--- src/rtl/alu_pkg.sv ---
`default_nettype none
// +-----------------------------------------------------------------------+
// | alu_pkg : shared op codes, flag bundle and saturation-limit helper    |
// | Revision: 1.0                                                         |
// +-----------------------------------------------------------------------+
package alu_pkg;

  typedef enum logic [2:0] {
    OP_ADD     = 3'b000,
    OP_SUB     = 3'b001,
    OP_ABSDIFF = 3'b010,
    OP_AVG     = 3'b011,
    OP_SADD    = 3'b100,
    OP_SSUB    = 3'b101,
    OP_MIN     = 3'b110,
    OP_MAX     = 3'b111
  } alu_op_e;

  typedef struct packed {
    logic ovf;
    logic zero;
    logic neg;
  } alu_flags_t;

  localparam int unsigned SAT_MAX_W = 64;

  // Caller passes its own width and truncates the result to that width.
  function automatic logic [SAT_MAX_W-1:0] sat_limit(input logic neg, input int unsigned w);
    logic [SAT_MAX_W-1:0] r;
    r = '0;
    for (int unsigned i = 0; i < SAT_MAX_W; i++) begin
      if (i + 1 < w)       r[i] = ~neg;
      else if (i + 1 == w) r[i] = neg;
    end
    return r;
  endfunction

endpackage
`default_nettype wire

--- src/rtl/alu_addsub.sv ---
`default_nettype none
// +-----------------------------------------------------------------------+
// | alu_addsub : combinational WIDTH-bit adder/subtractor with flags      |
// | Revision: 1.0                                                         |
// +-----------------------------------------------------------------------+
module alu_addsub #(
  parameter int WIDTH = 8
) (
  input  logic [WIDTH-1:0] a,
  input  logic [WIDTH-1:0] b,
  input  logic             sub,
  output logic [WIDTH-1:0] sum,
  output logic             cout,
  output logic             ovf
);

  logic [WIDTH-1:0] w_b_x;
  logic [WIDTH-1:0] w_low;
  logic             w_c_msb;
  logic             w_msb;

  // Low W-1 bits are summed separately to expose the carry into the MSB.
  always_comb begin
    w_b_x   = b ^ {WIDTH{sub}};
    w_low   = {1'b0, a[WIDTH-2:0]} + {1'b0, w_b_x[WIDTH-2:0]} + {{(WIDTH-1){1'b0}}, sub};
    w_c_msb = w_low[WIDTH-1];
    {cout, w_msb} = {1'b0, a[WIDTH-1]} + {1'b0, w_b_x[WIDTH-1]} + {1'b0, w_c_msb};
    sum     = {w_msb, w_low[WIDTH-2:0]};
    ovf     = w_c_msb ^ cout;
  end

endmodule
`default_nettype wire

--- src/rtl/alu_pipe.sv ---
`default_nettype none
// +-----------------------------------------------------------------------+
// | alu_pipe : two-stage valid/ready ALU with flags and sticky overflow   |
// | Revision: 1.0                                                         |
// +-----------------------------------------------------------------------+
module alu_pipe
  import alu_pkg::*;
#(
  parameter int WIDTH = 8
) (
  input  logic             clk,
  input  logic             rst,
  input  logic             in_valid,
  output logic             in_ready,
  input  logic [WIDTH-1:0] in_a,
  input  logic [WIDTH-1:0] in_b,
  input  logic [2:0]       in_op,
  output logic             out_valid,
  input  logic             out_ready,
  output logic [WIDTH-1:0] out_result,
  output logic             out_ovf,
  output logic             out_zero,
  output logic             out_neg,
  input  logic             clr_sticky,
  output logic             sticky_ovf
);

  alu_op_e          w_in_op;
  logic             w_in_sub;
  logic [WIDTH-1:0] w_sum;
  logic             w_cout;
  logic             w_ovf;
  logic             w_in_fire;
  logic             w_out_fire;
  logic             w_s1_adv;
  logic             w_a_lt_b;
  logic [WIDTH-1:0] w_sat;
  logic [WIDTH-1:0] w_res;
  alu_flags_t       w_flags;

  logic             s1_valid_q, s1_valid_d;
  alu_op_e          s1_op_q, s1_op_d;
  logic [WIDTH-1:0] s1_a_q, s1_a_d;
  logic [WIDTH-1:0] s1_b_q, s1_b_d;
  logic [WIDTH-1:0] s1_sum_q, s1_sum_d;
  logic             s1_cout_q, s1_cout_d;
  logic             s1_ovf_q, s1_ovf_d;
  logic             out_valid_q, out_valid_d;
  logic [WIDTH-1:0] out_result_q, out_result_d;
  alu_flags_t       out_flags_q, out_flags_d;
  logic             sticky_q, sticky_d;

  assign w_in_op  = alu_op_e'(in_op);
  assign w_in_sub = !(w_in_op inside {OP_ADD, OP_AVG, OP_SADD});

  alu_addsub #(.WIDTH(WIDTH)) u_addsub (
    .a    (in_a),
    .b    (in_b),
    .sub  (w_in_sub),
    .sum  (w_sum),
    .cout (w_cout),
    .ovf  (w_ovf)
  );

  assign w_out_fire = out_valid_q & out_ready;
  assign w_s1_adv   = s1_valid_q & (~out_valid_q | out_ready);
  assign in_ready   = ~s1_valid_q | w_s1_adv;
  assign w_in_fire  = in_valid & in_ready;

  // Signed compare from the subtraction: differing signs decide directly,
  // otherwise a borrow (no carry out) means a < b.
  assign w_a_lt_b = (s1_a_q[WIDTH-1] ^ s1_b_q[WIDTH-1]) ? s1_a_q[WIDTH-1] : ~s1_cout_q;
  assign w_sat    = WIDTH'(sat_limit(s1_a_q[WIDTH-1], WIDTH));

  always_comb begin
    w_res        = s1_sum_q;
    w_flags      = '0;
    w_flags.ovf  = s1_ovf_q;
    case (s1_op_q)
      OP_ABSDIFF: if (s1_sum_q[WIDTH-1]) w_res = -s1_sum_q;
      OP_AVG:     w_res = {s1_sum_q[WIDTH-1], s1_sum_q[WIDTH-1:1]};
      OP_SADD,
      OP_SSUB:    if (s1_ovf_q) w_res = w_sat;
      OP_MIN: begin
        w_res       = w_a_lt_b ? s1_a_q : s1_b_q;
        w_flags.ovf = 1'b0;
      end
      OP_MAX: begin
        w_res       = w_a_lt_b ? s1_b_q : s1_a_q;
        w_flags.ovf = 1'b0;
      end
      default: ;
    endcase
    w_flags.zero = (w_res == '0);
    w_flags.neg  = w_res[WIDTH-1];
  end

  always_comb begin
    s1_valid_d   = s1_valid_q;
    s1_op_d      = s1_op_q;
    s1_a_d       = s1_a_q;
    s1_b_d       = s1_b_q;
    s1_sum_d     = s1_sum_q;
    s1_cout_d    = s1_cout_q;
    s1_ovf_d     = s1_ovf_q;
    out_valid_d  = out_valid_q;
    out_result_d = out_result_q;
    out_flags_d  = out_flags_q;

    if (w_out_fire) out_valid_d = 1'b0;
    if (w_s1_adv) begin
      s1_valid_d   = 1'b0;
      out_valid_d  = 1'b1;
      out_result_d = w_res;
      out_flags_d  = w_flags;
    end
    if (w_in_fire) begin
      s1_valid_d = 1'b1;
      s1_op_d    = w_in_op;
      s1_a_d     = in_a;
      s1_b_d     = in_b;
      s1_sum_d   = w_sum;
      s1_cout_d  = w_cout;
      s1_ovf_d   = w_ovf;
    end

    // Set takes priority over a simultaneous clear.
    sticky_d = (w_out_fire & out_flags_q.ovf) | (sticky_q & ~clr_sticky);
  end

  always_ff @(posedge clk or posedge rst) begin
    if (rst) begin
      s1_valid_q   <= 1'b0;
      s1_op_q      <= OP_ADD;
      s1_a_q       <= '0;
      s1_b_q       <= '0;
      s1_sum_q     <= '0;
      s1_cout_q    <= 1'b0;
      s1_ovf_q     <= 1'b0;
      out_valid_q  <= 1'b0;
      out_result_q <= '0;
      out_flags_q  <= '0;
      sticky_q     <= 1'b0;
    end else begin
      s1_valid_q   <= s1_valid_d;
      s1_op_q      <= s1_op_d;
      s1_a_q       <= s1_a_d;
      s1_b_q       <= s1_b_d;
      s1_sum_q     <= s1_sum_d;
      s1_cout_q    <= s1_cout_d;
      s1_ovf_q     <= s1_ovf_d;
      out_valid_q  <= out_valid_d;
      out_result_q <= out_result_d;
      out_flags_q  <= out_flags_d;
      sticky_q     <= sticky_d;
    end
  end

  assign out_valid  = out_valid_q;
  assign out_result = out_result_q;
  assign out_ovf    = out_flags_q.ovf;
  assign out_zero   = out_flags_q.zero;
  assign out_neg    = out_flags_q.neg;
  assign sticky_ovf = sticky_q;

endmodule
`default_nettype wire

--- config.mk ---
export PLATFORM = asap7
export DESIGN_NAME = alu_pipe
export DESIGN_NICKNAME = d
export VERILOG_FILES = /design/src/rtl/alu_pkg.sv /design/src/rtl/alu_addsub.sv /design/src/rtl/alu_pipe.sv
export SDC_FILE = /design/constraint.sdc
export NUM_CORES = 1
export LEC_CHECK = 0
export ABC_CLOCK_PERIOD_IN_PS = 340
export BUFFER_PORTS_ARGS = -buffer_cell BUFx2_ASAP7_75t_R
export CELL_PAD_IN_SITES_DETAIL_PLACEMENT = 1
export CELL_PAD_IN_SITES_GLOBAL_PLACEMENT = 1
export CORE_MARGIN = 0.5
export CORE_UTILIZATION = 30
export CORNER = BC
export CTS_CLUSTER_DIAMETER = 25
export DETAILED_ROUTE_END_ITERATION = 10
export MAX_ROUTING_LAYER = M5
export PLACE_DENSITY_LB_ADDON = 0.1
export SLEW_MARGIN = 20
export SYNTH_ARGS = -nofsm -noshare
export SYNTH_HDL_FRONTEND = slang
export SYNTH_HIERARCHICAL = 1
export SYNTH_MINIMUM_KEEP_SIZE = 0
export SYNTH_SLANG_ARGS = --single-unit
--- constraint.sdc ---
# times in ps, capacitances in fF
create_clock -name clk -period 340 [get_ports clk]
set_input_delay 34 -clock clk [delete_from_list [all_inputs] [get_ports clk]]
set_output_delay 34 -clock clk [all_outputs]
set_load 1 [all_outputs]
==> results of run 1 <==
==> sequential cells by signal (all words and copies together) (netlist names) <==
name        count
s1_ovf_q        1
out_ovf         1
s1_a_q          8
s1_op_q         3
out_valid       1
out_zero        1
out_result      8
s1_cout_q       1
s1_b_q          8
s1_sum_q        8
s1_valid_q      1
sticky_ovf      1
==> what timing repair did <==
item                       CTS  global route
setup endpoints to repair    0             0
hold endpoints to repair     1             0
hold buffers                 1             0
==> cells in the mapped netlist, drive strengths merged <==
cell       number
AND2            7
AND3            8
AND4           14
AND5            1
AO21           32
AO211           8
AO221           3
AO31            1
AO32            5
AOI21           8
AOI211          1
AOI22           3
BUF            28
DFFASRHQN      42
FA              2
INV            44
MAJ             2
NAND2          34
NOR2           11
OA21           42
OA211          19
OA222           1
OAI21           7
OR2            10
OR3            18
OR4            12
TIEHI           1
XNOR2          17
XOR2            4
==> through the flow <==
step,total power (W),std cells,util,setup slack [ps]
after global placement,0.000654,536,0.331,33.0
after global routing,0.000792,545,0.336,69.0
after CTS,0.000769,545,0.336,75.4
after detailed placement,0.000656,536,0.331,29.3
final,0.000759,545,0.336,73.5
after floorplan,0.000602,426,-,27.7
==> cells by family after synthesis <==
logic type                 Yosys count
other                                1
adders and majority gates            4
and+or+nand+nor                    115
buffers and inverters               72
AOI/OAI and AO/OA                  130
xor gates and xnor gates            21
DFF                                 42
==> final cells by class <==
class                           instances  area [um2]
Clock buffer                            5       0.510
Clock inverter                          3       0.248
Fill cell                             988         112
Inverter                               44        2.06
Multi-Input combinational cell        270        29.8
Sequential cell                        42        15.9
Tap cell                               96        2.80
Tie cell                               42        1.84
Timing Repair Buffer                   43        3.27
==> report_power, final <==
group	internal [W]	switching [W]
Sequential	0.000224	0.0000576
Clock	0.0000411	0.0000714
Combinational	0.000195	0.000170
Total	0.000460	0.000299
==> worst paths after layout <==
path                                  to  slack [ps]  cells past startpoint
setup reg to reg                out_zero          88                      6
setup / recovery             s1_sum_q[6]          73                     14
min in group asynchronous  out_result[2]          17                      3
max in group asynchronous      s1_b_q[7]         297                      3
hold reg to reg            out_result[1]          39                      1
hold / removal                sticky_ovf           2                      3
==> layout by cell type (no fill, tap or decap), types with 3 or more instances in the layout <==
cell type	instances
DFFASRHQNx1	42
AND3x1	8
XNOR2x2	15
OR3x1	18
INVx1	41
AND2x2	7
TIEHIx1	42
BUFx2	38
BUFx3	4
BUFx4	5
OR4x1	12
OA211x2	19
OA21x2	42
NOR2x1	11
AOI22x1	3
AO21x1	30
OR2x2	10
NAND2x1	33
OAI21x1	7
AO32x1	3
AOI21x1	8
AO211x2	8
AND4x1	14
XOR2x2	4
==> routing by layer <==
layer | vias to the layer above | GRT usage | routed length (um) | share of wire
M7 | - | - | 0 | 0
M6 | 0 | - | 0 | 0
M5 | 0 | 0.0176 | 25 | 0.021
M4 | 27 | 0.0153 | 48 | 0.041
M3 | 114 | 0.154 | 589 | 0.51
M2 | 2028 | 0.174 | 502 | 0.43
M1 | 1424 | - | - | -
==> critical path: cells and delay by family <==
kind,cells,cell delay (ps)
XOR/XNOR,2,40
buffers and inverters,3,43
AO/OA/AOI/OAI,3,70
AND/OR/NAND/NOR,5,77
adder cells (fa/ha/maj),1,29
==> metrics.cfg, run 1 <==
[run_status]
status=finished, final reports clean

[setup_path]
cp.arrival_ps=297
start_kind=input pin
critPathMaxFanout=8
cp.required_ps=370
end_kind=flop
path_class=in2reg
r2r_start=s1_op_q[0]
startpoint=in_op[1]
crit_chain=BUFx2, INVx1, OR3x1, OA21x2, XNOR2x2, FAx1, BUFx3, AND3x1, NOR2x1, AO32x1, OR3x1, AND3x1, XNOR2x1, OA21x2
slowest_delay_ps=31
crit_slowest_cell=XNOR2x2

[power]
p_per_area_nw_per_um2=13500
p_leak_nw=30.0
ir_worst_vdd_mv=2.31

[layout]
drive_gt1_frac=0.379
diodes=0
stdcell_area_um2=56.4
fin_nets=474
area_delta_synth_final_pct=11.2

[global_route]
grt_use_total=0.0968
overflow=0
grt_pass1_vias=3380
grt_pass1_wl_um=1810
grt_max_degree=48

[floorplanning]
core_um2=168
dieHeight_um=14.0
die_w_um=14.0
num_rows=48
ios=38
start_util=0.302
dieArea_um2=196

[routing]
first_pass_iters=3
drt_iter0_drc=94
drt_wl_total_um=1170
drc=0
vias=3593
vias_per_cell=6.59
ant_nets=0
routedWlPerCell_um=2.14

[yosys]
syn_inst=385
synthTopCellsByArea=DFFASRHQNx1 (31%), OA21x2 (8.4%), NAND2x1 (5.7%)
netlist_area_um2=50.8
synth-seq-cells=42
yosysSeqAreaShare=0.314
postSynthAreaPerCell_um2=0.132
yosys_warnings=33
synth_fa_ha_area_frac=0.0132
synth_top_cell_area_share=0.314
synth_comb_area_leader=compound AO/OA/AOI/OAI gates
synth_largest_area_cell=DFFASRHQNx1
synth_simple_gate_area_frac=0.211
yosysUniqueCellTypes=40
synth_xor_area_frac=0.0669
synth_compound_area_frac=0.296

[timing]
hold_violations=0
fin_crit_sh=0.784
period_needed_ps=267
rsz0062_at_grt=no
slew_headroom=0.571
fmax_ghz=3.75
drv_slew=0
skew_ps=2.78
setup_violations=0
tightest_slew_ps=137
fin_setup_tns_ps=0
whs_ps=2.27

[run]
maxCapViolCount=0

[clocking]
cts_root_buf=BUFx4
clockBufferDepth=2
cts_sinks=42
cts_tree=built
post_cts_resized=0
cts_buffers=5
clkTransAtPathRegs_ps=20
h-tree-depth=2
clk_latency_ps=44
postCtsSetupBuffers=0

[placement]
portBuffers=37
post_dp_cell_area_um2=55.6
hpwl_um=896
routabilityCongestion=0.569

[hold_path]
hold_class=in2reg
worstHoldStart=clr_sticky

No activity file was read; power rests on OpenSTA's default activity.
==> inputs of run 2 (changes only) <==
--- a/config.mk
+++ b/config.mk
@@ -5,7 +5,7 @@
 export SDC_FILE = /design/constraint.sdc
 export NUM_CORES = 1
 export LEC_CHECK = 0
-export ABC_CLOCK_PERIOD_IN_PS = 340
+export ABC_CLOCK_PERIOD_IN_PS = 275
 export BUFFER_PORTS_ARGS = -buffer_cell BUFx2_ASAP7_75t_R
 export CELL_PAD_IN_SITES_DETAIL_PLACEMENT = 1
 export CELL_PAD_IN_SITES_GLOBAL_PLACEMENT = 1
==> constraint.sdc (replaced) <==
# times in ps, capacitances in fF
create_clock -name clk -period 275 [get_ports clk]
set_input_delay 27.5 -clock clk [delete_from_list [all_inputs] [get_ports clk]]
set_output_delay 27.5 -clock clk [all_outputs]
set_load 1 [all_outputs]
==> metrics.cfg, run 2 (synthesis results as in run 1) <==
[clocking]
h-tree-depth=2
cts_root_buf=BUFx4
hold_buffers=5
cts_tree=built
post_cts_resized=0
postCtsSetupBuffers=0
cts_buffers=5
clockBufferDepth=2
clkTransAtPathRegs_ps=20
clk_latency_ps=44
cts_sinks=42

[routing]
vias=3681
routedWlPerCell_um=2.06
first_pass_iters=3
ant_nets=0
drt_iter0_drc=61
vias_per_cell=6.42
drc=0
drt_wl_total_um=1180

[layout]
final_common_cell=BUFx2
area_delta_synth_final_pct=16.0
diodes=0
stdcell_area_um2=58.9
n_fill_cell=1011
fin_nets=502
multi_input_area_um2=29.8
regArea_um2=15.9
final_cell_mix=BUFx2 (43), OA21x2 (42), DFFASRHQNx1 (42), TIEHIx1 (42), INVx1 (39)
drive_gt1_frac=0.419

[setup_path]
timing.rr.end=out_zero
path_class=in2reg
cp.required_ps=305
cp.arrival_ps=278
critPathMaxFanout=4
r2r_start=s1_op_q[1]
ff2ff_path_depth=6
start_kind=input pin
end_kind=flop
r2r_slack_ps=36

[hold_path]
hold_class=in2reg
holdPathStages=2
hold-path-endpoint=s1_a_q[4]
worstHoldStart=in_a[4]

[floorplanning]
core_um2=168
die_w_um=14.0
dieHeight_um=14.0
ios=38
dieArea_um2=196
num_rows=48
start_util=0.302

[global_route]
grt_max_degree=43
grt_pass1_vias=3557
grt_use_total=0.100
grt_pass1_wl_um=1890
overflow=0

[power]
p_per_area_nw_per_um2=16300
p_leak_nw=31.9
ir_worst_vdd_mv=3.52

[timing]
tightest_slew_ps=101
slew_headroom=0.684
rsz0062_at_grt=no
fin_ws_ps=27.8
fin_setup_tns_ps=0
period_needed_ps=247
whs_ps=2.49
hold_violations=0
skew_ps=2.57
drv_slew=0
setup_violations=0
fmax_ghz=4.05
fin_crit_sh=0.899

[placement]
portBuffers=37
place_ws_ps=-17.1
post_dp_cell_area_um2=57.7
hpwl_um=940
routabilityCongestion=0.552

[run]
maxCapViolCount=0

[run_status]
status=finished, final reports clean

[run 2: report_power, final]
| part | leakage (nW) | total, W | internal [W] | switching [W] |
|---|---|---|---|---|
| sequential | 5.10 | 0.000344 | 0.000277 | 0.0000669 |
| clock | 0.560 | 0.000137 | 0.0000507 | 0.0000866 |
| combinational | 26.2 | 0.000477 | 0.000256 | 0.000221 |
| total | 31.9 | 0.000958 | 0.000584 | 0.000374 |
[run 2: metal layers]
metal | GRT usage | part of all wire | wire length, um | up-vias
M1 | - | - | - | 1478
M2 | 0.175 | 0.42 | 501 | 2087
M3 | 0.165 | 0.52 | 615 | 93
M4 | 0.0147 | 0.032 | 38 | 23
M5 | 0.0176 | 0.019 | 23 | 0
M6 | - | 0 | 0 | 0
M7 | - | 0 | 0 | -
[run 2: worst max path at each step]
| stage | endpoint | startpoint | slack (ps) | cells after the start |
|---|---|---|---|---|
| 2_1_floorplan | s1_sum_q[6] | in_op[1] | -30 | 16 |
| 3_3_place_gp | s1_sum_q[6] | in_op[1] | -14 | 14 |
| 3_5_place_dp | s1_sum_q[6] | in_op[1] | -17 | 14 |
| 4_1_cts | s1_sum_q[6] | in_op[1] | 29 | 14 |
| 5_1_grt | s1_sum_q[6] | in_op[1] | 21 | 14 |
| 6_report | s1_sum_q[6] | in_op[1] | 28 | 14 |
[run 2: critical path, cell delays in order]
cell     delay [ps]
BUFx2            15
INVx5             4
OR3x1            19
OA21x2           17
XNOR2x2          23
FAx1             22
OR3x1            25
OA211x2          25
INVx1             6
AO32x1           23
OR3x1            15
AND3x1           21
XNOR2x1          16
OA21x2           16
[run 2: layout make-up]
class | count | area share
clock buffers | 5 | 0.00867
repair buffers | 71 | 0.0958
flip-flops and latches | 42 | 0.270
well taps | 96 | 0.0475
inverters | 44 | 0.0361
multi-input cells | 270 | 0.506
clock inverters | 3 | 0.00421
tie cells | 42 | 0.0312
[run 2: per-stage QoR]
stage	std cells	utilization	power (W)
2_1_floorplan	426	-	0.000745
3_3_place_gp	559	0.343	0.000827
3_5_place_dp	559	0.343	0.000830
4_1_cts	572	0.350	0.000968
5_1_grt	573	0.351	0.000999
6_report	573	0.351	0.000958
==> inputs of run 3 (changes only) <==
--- a/config.mk
+++ b/config.mk
@@ -5,6 +5,7 @@
 export SDC_FILE = /design/constraint.sdc
 export NUM_CORES = 1
 export LEC_CHECK = 0
+export ABC_AREA = 1
 export ABC_CLOCK_PERIOD_IN_PS = 275
 export BUFFER_PORTS_ARGS = -buffer_cell BUFx2_ASAP7_75t_R
 export CELL_PAD_IN_SITES_DETAIL_PLACEMENT = 1
==> metrics.cfg, run 3 <==
[clocking]
cts_root_buf=BUFx4
cts_tree=built
h-tree-depth=2
cts_sinks=42
clk_latency_ps=44
cts_buffers=5
clockBufferDepth=2
clkTransAtPathRegs_ps=18
postCtsSetupBuffers=0

[setup_path]
start_kind=input pin
crit_slowest_cell=XNOR2x1
slowest_delay_ps=25
cp.arrival_ps=273
critPathMaxFanout=10
end_kind=flop
crit_chain=BUFx2, BUFx2, INVx1, OA21x2, AO21x1, BUFx6f, XOR2x1, XNOR2x1, INVx3, AND2x4, NAND2x2, OAI21x1, FAx1, INVx1, XOR2x1, AO21x1
cp.required_ps=305
worst-path-buf-inv=6
path_class=in2reg
path_delay_family=buffers and inverters

[floorplanning]
ios=38
num_rows=47
dieHeight_um=13.9
start_util=0.305
dieArea_um2=192
die_w_um=13.9
core_um2=162

[power]
power.total_w=0.00104
p_leak_nw=29.2
p_per_area_nw_per_um2=17900
ir_worst_vdd_mv=3.11

[hold_path]
hold_class=in2reg

[yosys]
synth_compound_area_frac=0.242
synth_comb_area_leader=simple AND/OR/NAND/NOR gates
netlist_area_um2=49.6
synth-seq-cells=42
postSynthAreaPerCell_um2=0.123
synth_largest_area_cell=DFFASRHQNx1
synth_top_cell_area_share=0.321
async_flop_share=1.00
ys.flop_type=DFFASRHQNx1
yosysMostFrequentCell=NOR2x1
synth_common_cells=NOR2x1 (57), AO21x1 (54), INVx1 (53)
yosys_warnings=33
synth_fa_ha_area_frac=0.0109
synthTopCellsByArea=DFFASRHQNx1 (32%), NOR2x1 (10%), AO21x1 (9.5%)
yosysSeqAreaShare=0.321
synth_simple_gate_area_frac=0.267
yosysUniqueCellTypes=34
synth_xor_area_frac=0.0600
syn_inst=402

[routing]
drt_wl_total_um=988
drt_iter0_drc=70
drc=0
routedLengthm2_um=441
ant_nets=0
vias_per_cell=5.68
vias=3363
wl_m4_um=35
first_pass_iters=3
routedWlPerCell_um=1.67
wl_m3_um=489

[layout]
fin_nets=524
diodes=0
area_delta_synth_final_pct=17.6
drive_gt1_frac=0.243
final_common_cell=BUFx2
final_cell_mix=BUFx2 (59), NOR2x1 (57), AO21x1 (54)

[global_route]
grt_use_total=0.0881
grt_pass1_vias=3424
grt_max_degree=43
grt_pass1_wl_um=1640
overflow=0

[timing]
fin_setup_tns_ps=0
setup_violations=0
fmax_ghz=4.13
tightest_slew_ps=105
hold_violations=0
drv_slew=0
fin_crit_sh=0.881
period_needed_ps=242
rsz0062_at_grt=no
skew_ps=2.99
slew_headroom=0.672
fin_ws_ps=32.8

[run]
maxCapViolCount=0

[run_status]
status=finished, final reports clean

[placement]
place_ws_ps=0.0882
portBuffers=37
routabilityCongestion=0.571
hpwl_um=797

run 3: stage by stage:
stage	instance area (um2)	util	hold slack, ps	cells
floorplan	51.4	-	28.8	443
detailed placement	55.9	0.344	40.1	563
finish	58.3	0.359	3.75	592
global route	58.3	0.359	1.20	592
CTS	58.2	0.359	0.0994	591
global placement	55.9	0.344	39.7	563
run 3: metal layers:
layer | GRT usage | up-vias | part of all wire
M2 | 0.154 | 1881 | 0.45
M1 | - | 1393 | -
M6 | - | 0 | 0
M7 | - | - | 0
M4 | 0.0195 | 17 | 0.035
M3 | 0.138 | 72 | 0.49
M5 | 0.0186 | 0 | 0.022
run 3: what timing repair did:
action                                 CTS  global route
hold buffers                            21             1
endpoints found under the hold margin   20             1
resized for setup                        0             0
run 3: power breakdown:
part | switching (W) | internal, W
clock | 0.0000773 | 0.0000620
combinational | 0.000307 | 0.000245
sequential | 0.0000748 | 0.000276
run 3: cell families (layout without fill, tap and decap cells):
kind of cell             count (synthesis)  in the layout
AO/OA/AOI/OAI                          116            116
XOR/XNOR                                18             18
buffers and inverters                   83            138
other                                    1             42
adder cells (fa/ha/maj)                  3              3
AND/OR/NAND/NOR                        139            139
flip-flops                              42             42
run 3: tightest hold or removal path, stage by stage:
cell and delay, ps:
BUFx2 11, INVx1 7, AO21x1 15
run 3: worst paths after layout:
path | start | to | slack [ps] | cells after the start
max | in_op[0] | s1_ovf_q | 33 | 16
max reg2reg | s1_op_q[2] | out_zero | 40 | 10
min | out_ready | out_valid | 4 | 3
max in group asynchronous | rst | s1_b_q[6] | 237 | 3
min in group asynchronous | rst | out_result[0] | 11 | 3
min reg2reg | out_result[0] | out_result[0] | 40 | 1
run 3: cell type report:
| type | count | area (um2) |
|---|---|---|
| Sequential cell | 42 | 15.9 |
| Tap cell | 94 | 2.74 |
| Inverter | 59 | 2.70 |
| Clock inverter | 1 | 0.0729 |
| Clock buffer | 6 | 0.685 |
| Timing Repair Buffer | 72 | 5.61 |
| Multi-Input combinational cell | 276 | 28.7 |
| Fill cell | 1039 | 104 |
| Tie cell | 42 | 1.84 |
